===== src/rtl/sfx_sequencer.sv =====
// Sound-effect sequencer: plays programmable (note, duration) lists from a
// writable table. Effects are started by trigger rising edges and arbitrated
// by fixed priority, where a lower index wins and can pre-empt a playing
// effect. The duration tick is generated internally from clk.
module sfx_sequencer #(
  parameter int NOTE_W    = 6,
  parameter int LEN_W     = 6,
  parameter int MAX_NOTES = 8,
  parameter int NUM_SFX   = 4,
  parameter int TICK_DIV  = 262144
) (
  input  logic                         clk,
  input  logic                         reset,
  input  logic                         enabled,
  input  logic [NUM_SFX-1:0]           trigger,
  input  logic                         cfg_we,
  input  logic [$clog2(NUM_SFX)-1:0]   cfg_sfx,
  input  logic [$clog2(MAX_NOTES)-1:0] cfg_idx,
  input  logic [NOTE_W-1:0]            cfg_note,
  input  logic [LEN_W-1:0]             cfg_len,
  output logic [NOTE_W-1:0]            note,
  output logic                         busy,
  output logic [$clog2(NUM_SFX)-1:0]   active_id,
  output logic                         done
);

  localparam int SW = $clog2(NUM_SFX);
  localparam int IW = $clog2(MAX_NOTES);
  localparam int CW = $clog2(TICK_DIV);
  localparam int EW = NOTE_W + LEN_W;

  typedef enum logic {S_IDLE, S_PLAY} state_t;

  state_t            state_q, state_d;
  logic [NOTE_W-1:0] note_q, note_d;
  logic [SW-1:0]     id_q, id_d;
  logic              done_q, done_d;
  logic [IW-1:0]     ptr_q, ptr_d;
  logic [LEN_W-1:0]  rem_q, rem_d;
  logic [CW-1:0]     cnt_q, cnt_d;
  logic [NUM_SFX-1:0] trig_q;

  logic [EW-1:0] tbl [NUM_SFX*MAX_NOTES];

  logic [NUM_SFX-1:0] rise;
  logic [SW-1:0]      winner;
  logic               any_rise, tick, last_tick, at_last, end_now, start_ok;
  logic [EW-1:0]      start_ent, next_ent;

  // Effect table: plain write port, never cleared so programs survive reset
  always_ff @(posedge clk) begin
    if (cfg_we) tbl[{cfg_sfx, cfg_idx}] <= {cfg_note, cfg_len};
  end

  // State register plus trigger history; history tracks even while disabled
  always_ff @(posedge clk) begin
    if (reset) begin
      state_q <= S_IDLE;
      note_q  <= '0;
      id_q    <= '0;
      done_q  <= 1'b0;
      ptr_q   <= '0;
      rem_q   <= '0;
      cnt_q   <= '0;
      trig_q  <= '0;
    end else begin
      state_q <= state_d;
      note_q  <= note_d;
      id_q    <= id_d;
      done_q  <= done_d;
      ptr_q   <= ptr_d;
      rem_q   <= rem_d;
      cnt_q   <= cnt_d;
      trig_q  <= trigger;
    end
  end

  // Next state: tick/advance of the playing effect, then a start overrides it
  always_comb begin
    rise     = trigger & ~trig_q;
    any_rise = |rise;
    winner   = '0;
    for (int i = NUM_SFX - 1; i >= 0; i--) begin
      if (rise[i]) winner = SW'(i);
    end
    start_ent = tbl[{winner, {IW{1'b0}}}];
    next_ent  = tbl[{id_q, ptr_q + IW'(1)}];
    tick      = (state_q == S_PLAY) && (cnt_q == CW'(TICK_DIV - 1));
    last_tick = tick && (rem_q == LEN_W'(1));
    at_last   = (ptr_q == IW'(MAX_NOTES - 1));
    end_now   = last_tick && (at_last || (next_ent[LEN_W-1:0] == '0));
    start_ok  = any_rise && ((state_q == S_IDLE) || (winner < id_q) || end_now);

    state_d = state_q;
    note_d  = note_q;
    id_d    = id_q;
    done_d  = 1'b0;
    ptr_d   = ptr_q;
    rem_d   = rem_q;
    cnt_d   = cnt_q;

    if (!enabled) begin
      state_d = S_IDLE;
      note_d  = '0;
      id_d    = '0;
      cnt_d   = '0;
    end else begin
      if (state_q == S_PLAY) begin
        if (!tick) begin
          cnt_d = cnt_q + CW'(1);
        end else begin
          cnt_d = '0;
          if (!last_tick) begin
            rem_d = rem_q - LEN_W'(1);
          end else if (end_now) begin
            state_d = S_IDLE;
            note_d  = '0;
            id_d    = '0;
            done_d  = 1'b1;
          end else begin
            ptr_d  = ptr_q + IW'(1);
            note_d = next_ent[EW-1:LEN_W];
            rem_d  = next_ent[LEN_W-1:0];
          end
        end
      end
      if (start_ok) begin
        ptr_d = '0;
        cnt_d = '0;
        if (start_ent[LEN_W-1:0] != '0) begin
          state_d = S_PLAY;
          note_d  = start_ent[EW-1:LEN_W];
          id_d    = winner;
          rem_d   = start_ent[LEN_W-1:0];
        end else begin
          state_d = S_IDLE;
          note_d  = '0;
          id_d    = '0;
        end
      end
    end
  end

  assign note      = note_q;
  assign busy      = (state_q == S_PLAY);
  assign active_id = id_q;
  assign done      = done_q;

endmodule


===== config.mk =====
export PLATFORM = ihp-sg13g2
export DESIGN_NAME = sfx_sequencer
export DESIGN_NICKNAME = d
export VERILOG_FILES = /design/src/rtl/sfx_sequencer.sv
export SDC_FILE = /design/constraint.sdc
export NUM_CORES = 1
export LEC_CHECK = 0
export ABC_CLOCK_PERIOD_IN_PS = 1950
export BUFFER_PORTS_ARGS = -buffer_cell sg13g2_buf_2
export CAP_MARGIN = 20
export CORE_MARGIN = 17
export CORE_UTILIZATION = 50
export CTS_CLUSTER_SIZE = 8
export DETAILED_ROUTE_END_ITERATION = 16
export PLACE_DENSITY = 0.68
export SLEW_MARGIN = 5
export SYNTH_ARGS = -nofsm -noshare
export SYNTH_HDL_FRONTEND = slang
export SYNTH_SLANG_ARGS = --single-unit

===== constraint.sdc =====
create_clock -name clk -period 1.95 [get_ports clk]
set_input_delay 0.2925 -clock clk [delete_from_list [all_inputs] [get_ports clk]]
set_output_delay 0.2925 -clock clk [all_outputs]
set_load 0.03 [all_outputs]

==> flow_summary.toml, run 1 <==
[clocking]
numCtsBuffers = 63
root_buffer = "buf_8"
cts_tree = "built"
insertion_delay_ns = 0.36
htreeDepth = 3
cts.sinks = 425
hold_buffers = 0
cts_buffer_depth = 3
clk_pin_slew_ns = 0.03

[route]
wl_per_cell_um = 32.7
wl_mm = 74.2
wl_metal2_mm = 37.0
drt_iter0_drc = 660
num_vias = 13642
wl_metal3_mm = 35.4
route.detailed.drc = 0
dr.pass1.iters = 5
viasPerCell = 6.01
wl_metal4_mm = 1.78
ant_nets = 0

[timing]
fin_crit_ns = 2.12
clock_skew_ns = 0.0132
hold_viol_final = 0
finalWorstSetupSlack_ns = -0.167
hold_ws_ns = 0.0928
period_share_pct = 109
relSlewSlack_pct = 84.1
rsz0062_at_grt = "yes"
worst_pin_slew_ns = 0.398
maxSlewViolCount = 0
drv_fanout = 0
setup_viol = 37
fmax_ghz = 0.472

[floorplanning]
die_width_um = 310
rows = 72
die_y_um = 310
dieArea_um2 = 96100
taps = 0
core_area_um2 = 75000
start_util_pct = 50.8
boundaryPins = 35

[setup_path]
cp.arrival_ns = 2.36
critPathLaunchType = "flop"
cp_num_buf_inv = 4
crit_required_ns = 2.20
cp_slowest_cell = "and4_2"
cp_max_fo = 8
worst-setup-path-type = "flop to flop"
path_cells = "buf_8 > buf_4 > buf_4 > mux2_1 > a22oi_1 > nand2b_1 > a22oi_1 > a22oi_1 > and4_2 > nor3_1 > nand2b_1 > a221oi_1 > buf_2"
critPathTopFamily = "compound AO/OA/AOI/OAI gates"
cpMostUsedCell = "a22oi_1"
end_kind = "flop"
critical-path-max-stage-delay_ns = 0.25

[finish]
area_growth_syn_to_layout_pct = 19.0
drive_above_1_share_pct = 9.39
nets = 2291
fill_cells = 3612
layout_commonest_cell = "tiehi"
final_core_util_pct = 60.5
final_cell_mix = "tiehi (425), dfrbpq_1 (423), mux2_1 (417), buf_1 (223), nand2_1 (75)"
diodes = 0

[pwr]
power_frac_seq_pct = 60.6
peakVddDrop_mv = 10.8
switchingPower_mw = 4.08
power.leakage_nw = 2160
p_comb_share_pct = 9.7
internal_power_mw = 19.8
cellPowerDensity_nw_per_um2 = 526
clkPwrFrac_pct = 29.7
netSwitchingFraction_pct = 17.1

[global_routing]
grt_pass1_wl_mm = 112
grt_pass1_vias = 14735
grt.total_usage_pct = 9.98
grt_overflow_total = 0
grt_max_degree = 9
antenna_found_initial = 0

[placement]
gp_congestion = 0.483
hpwl_mm = 57.1
dp_slack_ns = -0.246
portBuffers = 34

[synth]
syn_area_um2 = 38100
yosys_register_bits = 425
syn_avg_cell_area_um2 = 23.4
ys_types = 38
yosysSeqAreaShare_pct = 54.6
yosysWarningCount = 1
synth_cells = 1628
ys.flop_type = "dfrbpq_1"

[flow_run]
maxCapViolCount = 0

[hold_path]
hold_class = "primary input to flop"

[outcome]
outcome = "finished, violations left"
violations = "negative setup slack"
[layout make-up]
cell class | count | area (µm²) | share of cell area, %
clock buffers | 66 | 2800 | 6.17
clock inverters | 1 | 5.44 | 0.0120
inverters | 28 | 158 | 0.348
multi-input cells | 988 | 15300 | 33.7
flip-flops and latches | 425 | 20800 | 45.9
tie cells | 425 | 3080 | 6.80
repair buffers | 335 | 3220 | 7.10
[sequential cells by signal (all words and copies together) (netlist names)]
name,cells
active_id,2
busy,1
cnt_q,18
done,1
note,6
ptr_q,3
rem_q,6
tbl,384
trig_q,4
[worst paths after layout]
path	startpoint	depth (start not counted)	slack [ns]	end
setup reg to reg	ptr_q[1]	13	-0.17	ptr_q[1]
hold reg to reg	tbl[20][3]	2	0.31	tbl[20][3]
hold / removal	trigger[2]	2	0.09	trig_q[2]
setup / recovery	ptr_q[1]	13	-0.17	ptr_q[1]
[per-stage QoR]
stage	total power [mW]	instance area, µm²	cells	TNS, ns
finish	23.9	45400	2268	-3.46
global route	24.6	45400	2268	-8.03
CTS	23.8	45100	2260	-1.73
detailed placement	16.7	42100	2185	-6.86
global placement	16.6	42100	2185	-5.11
floorplan	16.0	41200	2052	0
[cell families after synthesis]
logic type,after synthesis,synth area share (%)
AOI/OAI and AO/OA,170,4.88
buffers and inverters,214,5.48
xor gates and xnor gates,22,0.838
DFF,425,54.6
and+or+nand+nor,308,7.26
other,1,0.0190
muxes,488,26.9
[power by group through the flow]
stage                     sequential [mW]  clock, mW  combinational [mW]
final                                14.5       7.07                2.32
after global routing                 14.6       7.44                2.53
after CTS                            14.5       7.11                2.21
after detailed placement             14.6          0                2.17
after global placement               14.5          0                2.12
after floorplan                      14.3          0                1.74
[cells in the mapped netlist (all sizes together) (4+ instances only)]
cell type    n  area share (%)
nor2b       15            0.37
and3         4            0.13
nand2       85             1.7
mux2       418              20
nor2        56             1.1
nand2b      22            0.52
nor3        26            0.68
buf        186             5.1
or2         24            0.57
nand3b      19            0.63
a21oi       10            0.24
a22oi       45             1.3
xnor2       11            0.42
nor4         4            0.14
a21o        17            0.57
a221oi      32             1.2
mux4        70             7.0
and4         4            0.15
dfrbpq     425              55
inv         28            0.41
nand3       23            0.55
or4          5            0.19
xor2        11            0.42
o21ai       66             1.6
nand4        8            0.23
and2        12            0.29
[metal layers]
layer,vias to the layer above,share of wire [%],track usage [%]
Metal1,7108,-,-
Metal2,6280,50,22.9
Metal3,251,48,17.3
Metal4,3,2.4,0.264
Metal5,-,0.0067,0
[timing repair]
action | 4_1_cts | 5_1_grt
setup endpoints to repair | 37 | 37
gates resized for setup | 18 | 25
setup buffers | 10 | 8
hold endpoints to repair | 0 | 0
pin swaps | 19 | 16
Note: power is estimated with default switching activity, not from simulation.
==> run 2, diff against run 1 <==
--- a/config.mk
+++ b/config.mk
@@ -10,6 +10,7 @@
 export CAP_MARGIN = 20
 export CORE_MARGIN = 17
 export CORE_UTILIZATION = 50
+export CTS_BUF_LIST = sg13g2_buf_4 sg13g2_buf_8
 export CTS_CLUSTER_SIZE = 8
 export DETAILED_ROUTE_END_ITERATION = 16
 export PLACE_DENSITY = 0.68
==> flow_summary.toml, run 2 (synthesis gave the netlist of run 1 again) <==
[setup_path]
critPathLaunchType = "flop"
end_kind = "flop"
cp_slowest_cell = "a221oi_1"
r2r_slack_ns = -0.17
critPathTopFamily = "compound AO/OA/AOI/OAI gates"
worstRegToRegCells = 16
crit_start = "ptr_q[1]"
critical-path-max-stage-delay_ns = 0.22
cp_num_cells = 16
cp_max_fo = 6
crit_required_ns = 2.16
path_cells = "buf_8 > buf_8 > buf_16 > nand3b_1 > buf_8 > buf_16 > o21ai_1 > a221oi_1 > a22oi_1 > a22oi_1 > and4_2 > buf_1 > nor2_2 > a22oi_1 > a221oi_1 > buf_2"
cp.arrival_ns = 2.34
cp_num_buf_inv = 7
reg2reg_to = "ptr_q[1]"
endpoint = "ptr_q[1]"
worst-setup-path-type = "flop to flop"
worstReg2RegStart = "ptr_q[1]"

[route]
wl_metal4_mm = 1.67
dr.pass1.iters = 4
highest_layer = "Metal5"
route.detailed.drc = 0
wl_metal3_mm = 35.3
drt_iter0_drc = 781
ant_nets = 0
wl_mm = 74.0
wl_per_cell_um = 32.5
wl_metal2_mm = 37.0
viasPerCell = 6.05
num_vias = 13768

[clocking]
clk_pin_slew_ns = 0.04
htreeDepth = 3
cts.sinks = 425
cts_buffer_depth = 3
numCtsBuffers = 63
insertion_delay_ns = 0.33
root_buffer = "buf_8"
hold_buffers = 0
cts_tree = "built"

[finish]
area_growth_syn_to_layout_pct = 16.3
regMostFlops = "tbl"
final_cell_mix = "tiehi (425), dfrbpq_1 (422), mux2_1 (417), buf_1 (226), buf_8 (90)"
diodes = 0
layout_commonest_cell = "tiehi"
largest_register_ff_count = 384
reg.largest.list = "tbl x384, cnt_q x18"
drive_above_1_share_pct = 10.1
nets = 2300

[flow_run]
maxCapViolCount = 0

[pwr]
cellPowerDensity_nw_per_um2 = 483
peakVddDrop_mv = 9.71
power.leakage_nw = 2190

[placement]
hpwl_mm = 57.1
gp_congestion = 0.483
portBuffers = 34

[floorplanning]
core_area_um2 = 75000
dieArea_um2 = 96100
rows = 72
die_y_um = 310
die_width_um = 310
taps = 0
start_util_pct = 50.8
boundaryPins = 35

[global_routing]
grt.total_usage_pct = 9.95
grt_max_degree = 9
grt_pass1_wl_mm = 111
antenna_found_initial = 0
grt_overflow_total = 0
grt_pass1_vias = 14736

[timing]
relSlewSlack_pct = 84.3
worst_pin_slew_ns = 0.394
drv_fanout = 0
maxSlewViolCount = 0
rsz0062_at_grt = "yes"
setup_tns_ns = -3.84
hold_viol_final = 0
clock_skew_ns = 0.0140
fmax_ghz = 0.471
hold_ws_ns = 0.128
fin_crit_ns = 2.12
finalWorstSetupSlack_ns = -0.175
period_share_pct = 109
setup_viol = 37

[outcome]
violations = "negative setup slack"
outcome = "finished, violations left"

[hold_path]
hold_class = "primary input to flop"
-- run 2: report_power, final --
part	total, mW	internal (mW)	switching [mW]
Sequential	14.4	13.8	0.621
Combinational	2.31	1.37	0.940
Clock	4.64	2.46	2.17
Total	21.4	17.7	3.73
-- run 2: cell type report --
| type | instances | area [µm²] |
|---|---|---|
| sequential | 425 | 20800 |
| fill | 3702 | 30600 |
| timing repair buffer | 344 | 3380 |
| clock inverter | 2 | 23.6 |
| inverter | 28 | 158 |
| multi-input combinational | 988 | 15300 |
| tie | 425 | 3080 |
| clock buffer | 65 | 1530 |
-- run 2: metrics by stage --
stage | worst slack, ns | instance area, µm² | instances | power, mW | util (%)
2_1_floorplan | 0.127 | 41200 | 2052 | 16.0 | -
3_3_place_gp | -0.189 | 42100 | 2185 | 16.6 | 56.2
3_5_place_dp | -0.246 | 42100 | 2185 | 16.7 | 56.2
4_1_cts | -0.139 | 43900 | 2264 | 21.3 | 58.6
5_1_grt | -0.291 | 44300 | 2277 | 22.1 | 59.1
6_report | -0.175 | 44300 | 2277 | 21.4 | 59.1
-- run 2: worst min path at each step --
stage	end	depth (start not counted)	start
after floorplan	tbl[10][1]	2	tbl[10][1]
after global placement	tbl[18][2]	2	tbl[18][2]
after detailed placement	tbl[20][3]	2	tbl[20][3]
after CTS	trig_q[0]	2	trigger[0]
after global routing	trig_q[1]	2	trigger[1]
final	trig_q[2]	2	trigger[2]
-- run 2: repair_timing --
item                       in CTS  in global routing
pin swaps                      21                 37
setup endpoints to repair      37                 37
gates resized for setup        15                 41
setup buffers                  13                 15
-- run 2: per-layer routing --
layer	track usage (%)	vias up
Metal1	-	7126
Metal2	22.9	6391
Metal4	0.206	7
Metal3	17.3	244
Metal5	0	-
==> run 3, diff against run 2 <==
--- a/config.mk
+++ b/config.mk
@@ -5,6 +5,7 @@
 export SDC_FILE = /design/constraint.sdc
 export NUM_CORES = 1
 export LEC_CHECK = 0
+export ABC_AREA = 1
 export ABC_CLOCK_PERIOD_IN_PS = 1950
 export BUFFER_PORTS_ARGS = -buffer_cell sg13g2_buf_2
 export CAP_MARGIN = 20
@@ -13,7 +14,7 @@
 export CTS_BUF_LIST = sg13g2_buf_4 sg13g2_buf_8
 export CTS_CLUSTER_SIZE = 8
 export DETAILED_ROUTE_END_ITERATION = 16
-export PLACE_DENSITY = 0.68
+export PLACE_DENSITY = 0.69
 export SLEW_MARGIN = 5
 export SYNTH_ARGS = -nofsm -noshare
 export SYNTH_HDL_FRONTEND = slang
==> flow_summary.toml, run 3 <==
[synth]
ys.flop_type = "dfrbpq_1"
ys_types = 33
syn_avg_cell_area_um2 = 16.0
yosysSeqAreaShare_pct = 56.1
yosysTopAreaCellShare_pct = 56.1
synth_area_leaders = "dfrbpq_1 (56%), nand2_1 (12%), o21ai_1 (10%)"
yosysMostFrequentCell = "nand2_1"
yosysWarningCount = 1
syn_area_um2 = 37100
synth_cells = 2325
yosys_register_bits = 425
synth_top_cells_by_count = "nand2_1 (607), dfrbpq_1 (425), o21ai_1 (418)"
synth_top_cell_by_area = "dfrbpq_1"

[route]
dr.pass1.iters = 5
wl_per_cell_um = 27.2
wl_mm = 84.0
ant_nets = 0
drt_iter0_drc = 1142
route.detailed.drc = 0
viasPerCell = 5.93
num_vias = 18314

[clocking]
clk_pin_slew_ns = 0.03
cts_buffer_depth = 3
cts_tree = "built"
cts.sinks = 425
insertion_delay_ns = 0.33
hold_buffers = 0
numCtsBuffers = 63
htreeDepth = 3
root_buffer = "buf_8"

[global_routing]
grt_max_degree = 9
grt_pass1_vias = 18100
antenna_found_initial = 0
grt.total_usage_pct = 11.5
grt_overflow_total = 0
grt_pass1_wl_mm = 127

[timing]
relSlewSlack_pct = 83.6
hold_ws_ns = 0.133
finalWorstSetupSlack_ns = -0.301
clock_skew_ns = 0.0137
setup_viol = 36
fmax_ghz = 0.444
rsz0062_at_grt = "yes"
fin_crit_ns = 2.25
drv_fanout = 0
hold_viol_final = 0
setup_tns_ns = -8.03
worst_pin_slew_ns = 0.412
maxSlewViolCount = 0
period_share_pct = 115

[finish]
largest_register_ff_count = 384
final_cell_mix = "nand2_1 (595), tiehi (425), dfrbpq_1 (423), o21ai_1 (418), buf_1 (350)"
reg.largest.list = "tbl x384, cnt_q x18"
regMostFlops = "tbl"
drive_above_1_share_pct = 9.58
area_growth_syn_to_layout_pct = 19.7
nets = 3111
design_area_um2 = 44400
fill_cells = 3836
diodes = 0
layout_commonest_cell = "nand2_1"

[hold_path]
hold_class = "primary input to flop"

[setup_path]
critPathTopFamily = "simple AND/OR/NAND/NOR gates"
cp_num_buf_inv = 5
cp_slowest_cell = "dfrbpq_2"
end_kind = "flop"
cp.arrival_ns = 2.42
cpMostUsedCell = "nand2_2"
path_cells = "buf_1 > nor2_2 > buf_8 > buf_8 > nand2_1 > o21ai_1 > nor2_1 > nand2_1 > nand3_1 > nand3_1 > nand2_2 > nand2_2 > nor2_2 > nand2_2 > nand2_2 > nand2_2 > nand3_1 > buf_2 > nand3_1 > inv_1 > nand2_2 > o21ai_1"
worst-setup-path-type = "flop to flop"
critical-path-max-stage-delay_ns = 0.23
cp_max_fo = 6
crit_required_ns = 2.12
critPathLaunchType = "flop"

[placement]
portBuffers = 34
hpwl_mm = 65.1
place_area_um2 = 42000
gp_congestion = 0.482

[outcome]
violations = "negative setup slack"
outcome = "finished, violations left"

[floorplanning]
boundaryPins = 35
rows = 71
taps = 0
core_area_um2 = 73000
die_width_um = 307
die_y_um = 307
start_util_pct = 50.9
dieArea_um2 = 94000

[pwr]
p_comb_share_pct = 9.3
internal_power_mw = 17.0
switchingPower_mw = 3.94
power_frac_seq_pct = 68.5
power.leakage_nw = 2020
clkPwrFrac_pct = 22.2
cellPowerDensity_nw_per_um2 = 471
netSwitchingFraction_pct = 18.8
peakVddDrop_mv = 13.2

[flow_run]
maxCapViolCount = 0
run 3: cell count changes after synthesis, sizes merged, moves of 20 or more:
cell,change
nand2,+542
mux2,-418
nor2b,+44
mux4,-70
o21ai,+352
a221oi,-30
buf,+41
a22oi,+99
or2,-20
a21oi,+41
inv,+47
nand3,+120
run 3: power groups by stage:
stage / Clock, mW / Combinational [mW] / Sequential [mW]
global route: 4.98 / 2.20 / 14.4
floorplan: 0 / 1.37 / 14.2
detailed placement: 0 / 1.82 / 14.4
global placement: 0 / 1.75 / 14.4
finish: 4.65 / 1.95 / 14.3
CTS: 4.65 / 1.87 / 14.3
run 3: cell type report:
| cell class | instances | area [µm²] | area share (%) |
|---|---|---|---|
| Inverter | 75 | 419 | 0.943 |
| Tie cell | 425 | 3080 | 6.94 |
| Clock buffer | 65 | 1530 | 3.45 |
| Timing Repair Buffer | 499 | 4690 | 10.6 |
| Multi-Input combinational cell | 1597 | 13900 | 31.2 |
| Clock inverter | 3 | 23.6 | 0.0531 |
| Sequential cell | 425 | 20800 | 46.8 |
run 3: cell families (layout without fill, tap and decap cells):
group                     Yosys count  count (layout)  synth area share, %
AOI/OAI and AO/OA                 616             616                 15.8
xor gates and xnor gates            4               4                0.156
buffers and inverters             302             642                 7.03
DFF                               425             425                 56.1
other                               1             425               0.0195
and+or+nand+nor                   977             977                 21.0
run 3: tightest hold or removal path, stage by stage:
cell	delay (ns)
buf_2	0.06
inv_1	0.04
nor2_1	0.03
run 3: through the flow:
stage / std cells / power [mW] / setup slack [ns] / util [%]
detailed placement: 2949 / 16.3 / -0.260 / 57.4
CTS: 3082 / 20.9 / -0.123 / 60.5
finish: 3089 / 20.9 / -0.301 / 60.9
global placement: 2949 / 16.2 / -0.213 / 57.4
global route: 3089 / 21.6 / -0.441 / 60.9
floorplan: 2749 / 15.6 / 0.0652 / -
run 3: final timing paths:
path	endpoint	slack (ns)	cells after the start	start
min	trig_q[3]	0.13	3	trigger[3]
max	active_id[1]	-0.30	22	ptr_q[1]
max reg2reg	active_id[1]	-0.30	22	ptr_q[1]
min reg2reg	tbl[22][0]	0.29	2	tbl[22][0]
run 3: timing repair:
item | 4_1_cts | 5_1_grt
setup endpoints to repair | 36 | 37
pin swaps | 16 | 30
resized for setup | 45 | 34
setup buffers | 66 | 15
gates cloned | 0 | 0
run 3: routing by layer:
metal / up-vias / wire length, µm / track usage, %
Metal2: 8508 / 42200 / 27.6
Metal5: - / 5 / 0
Metal1: 9264 / - / -
Metal3: 538 / 37600 / 18.8
Metal4: 4 / 4160 / 0.456
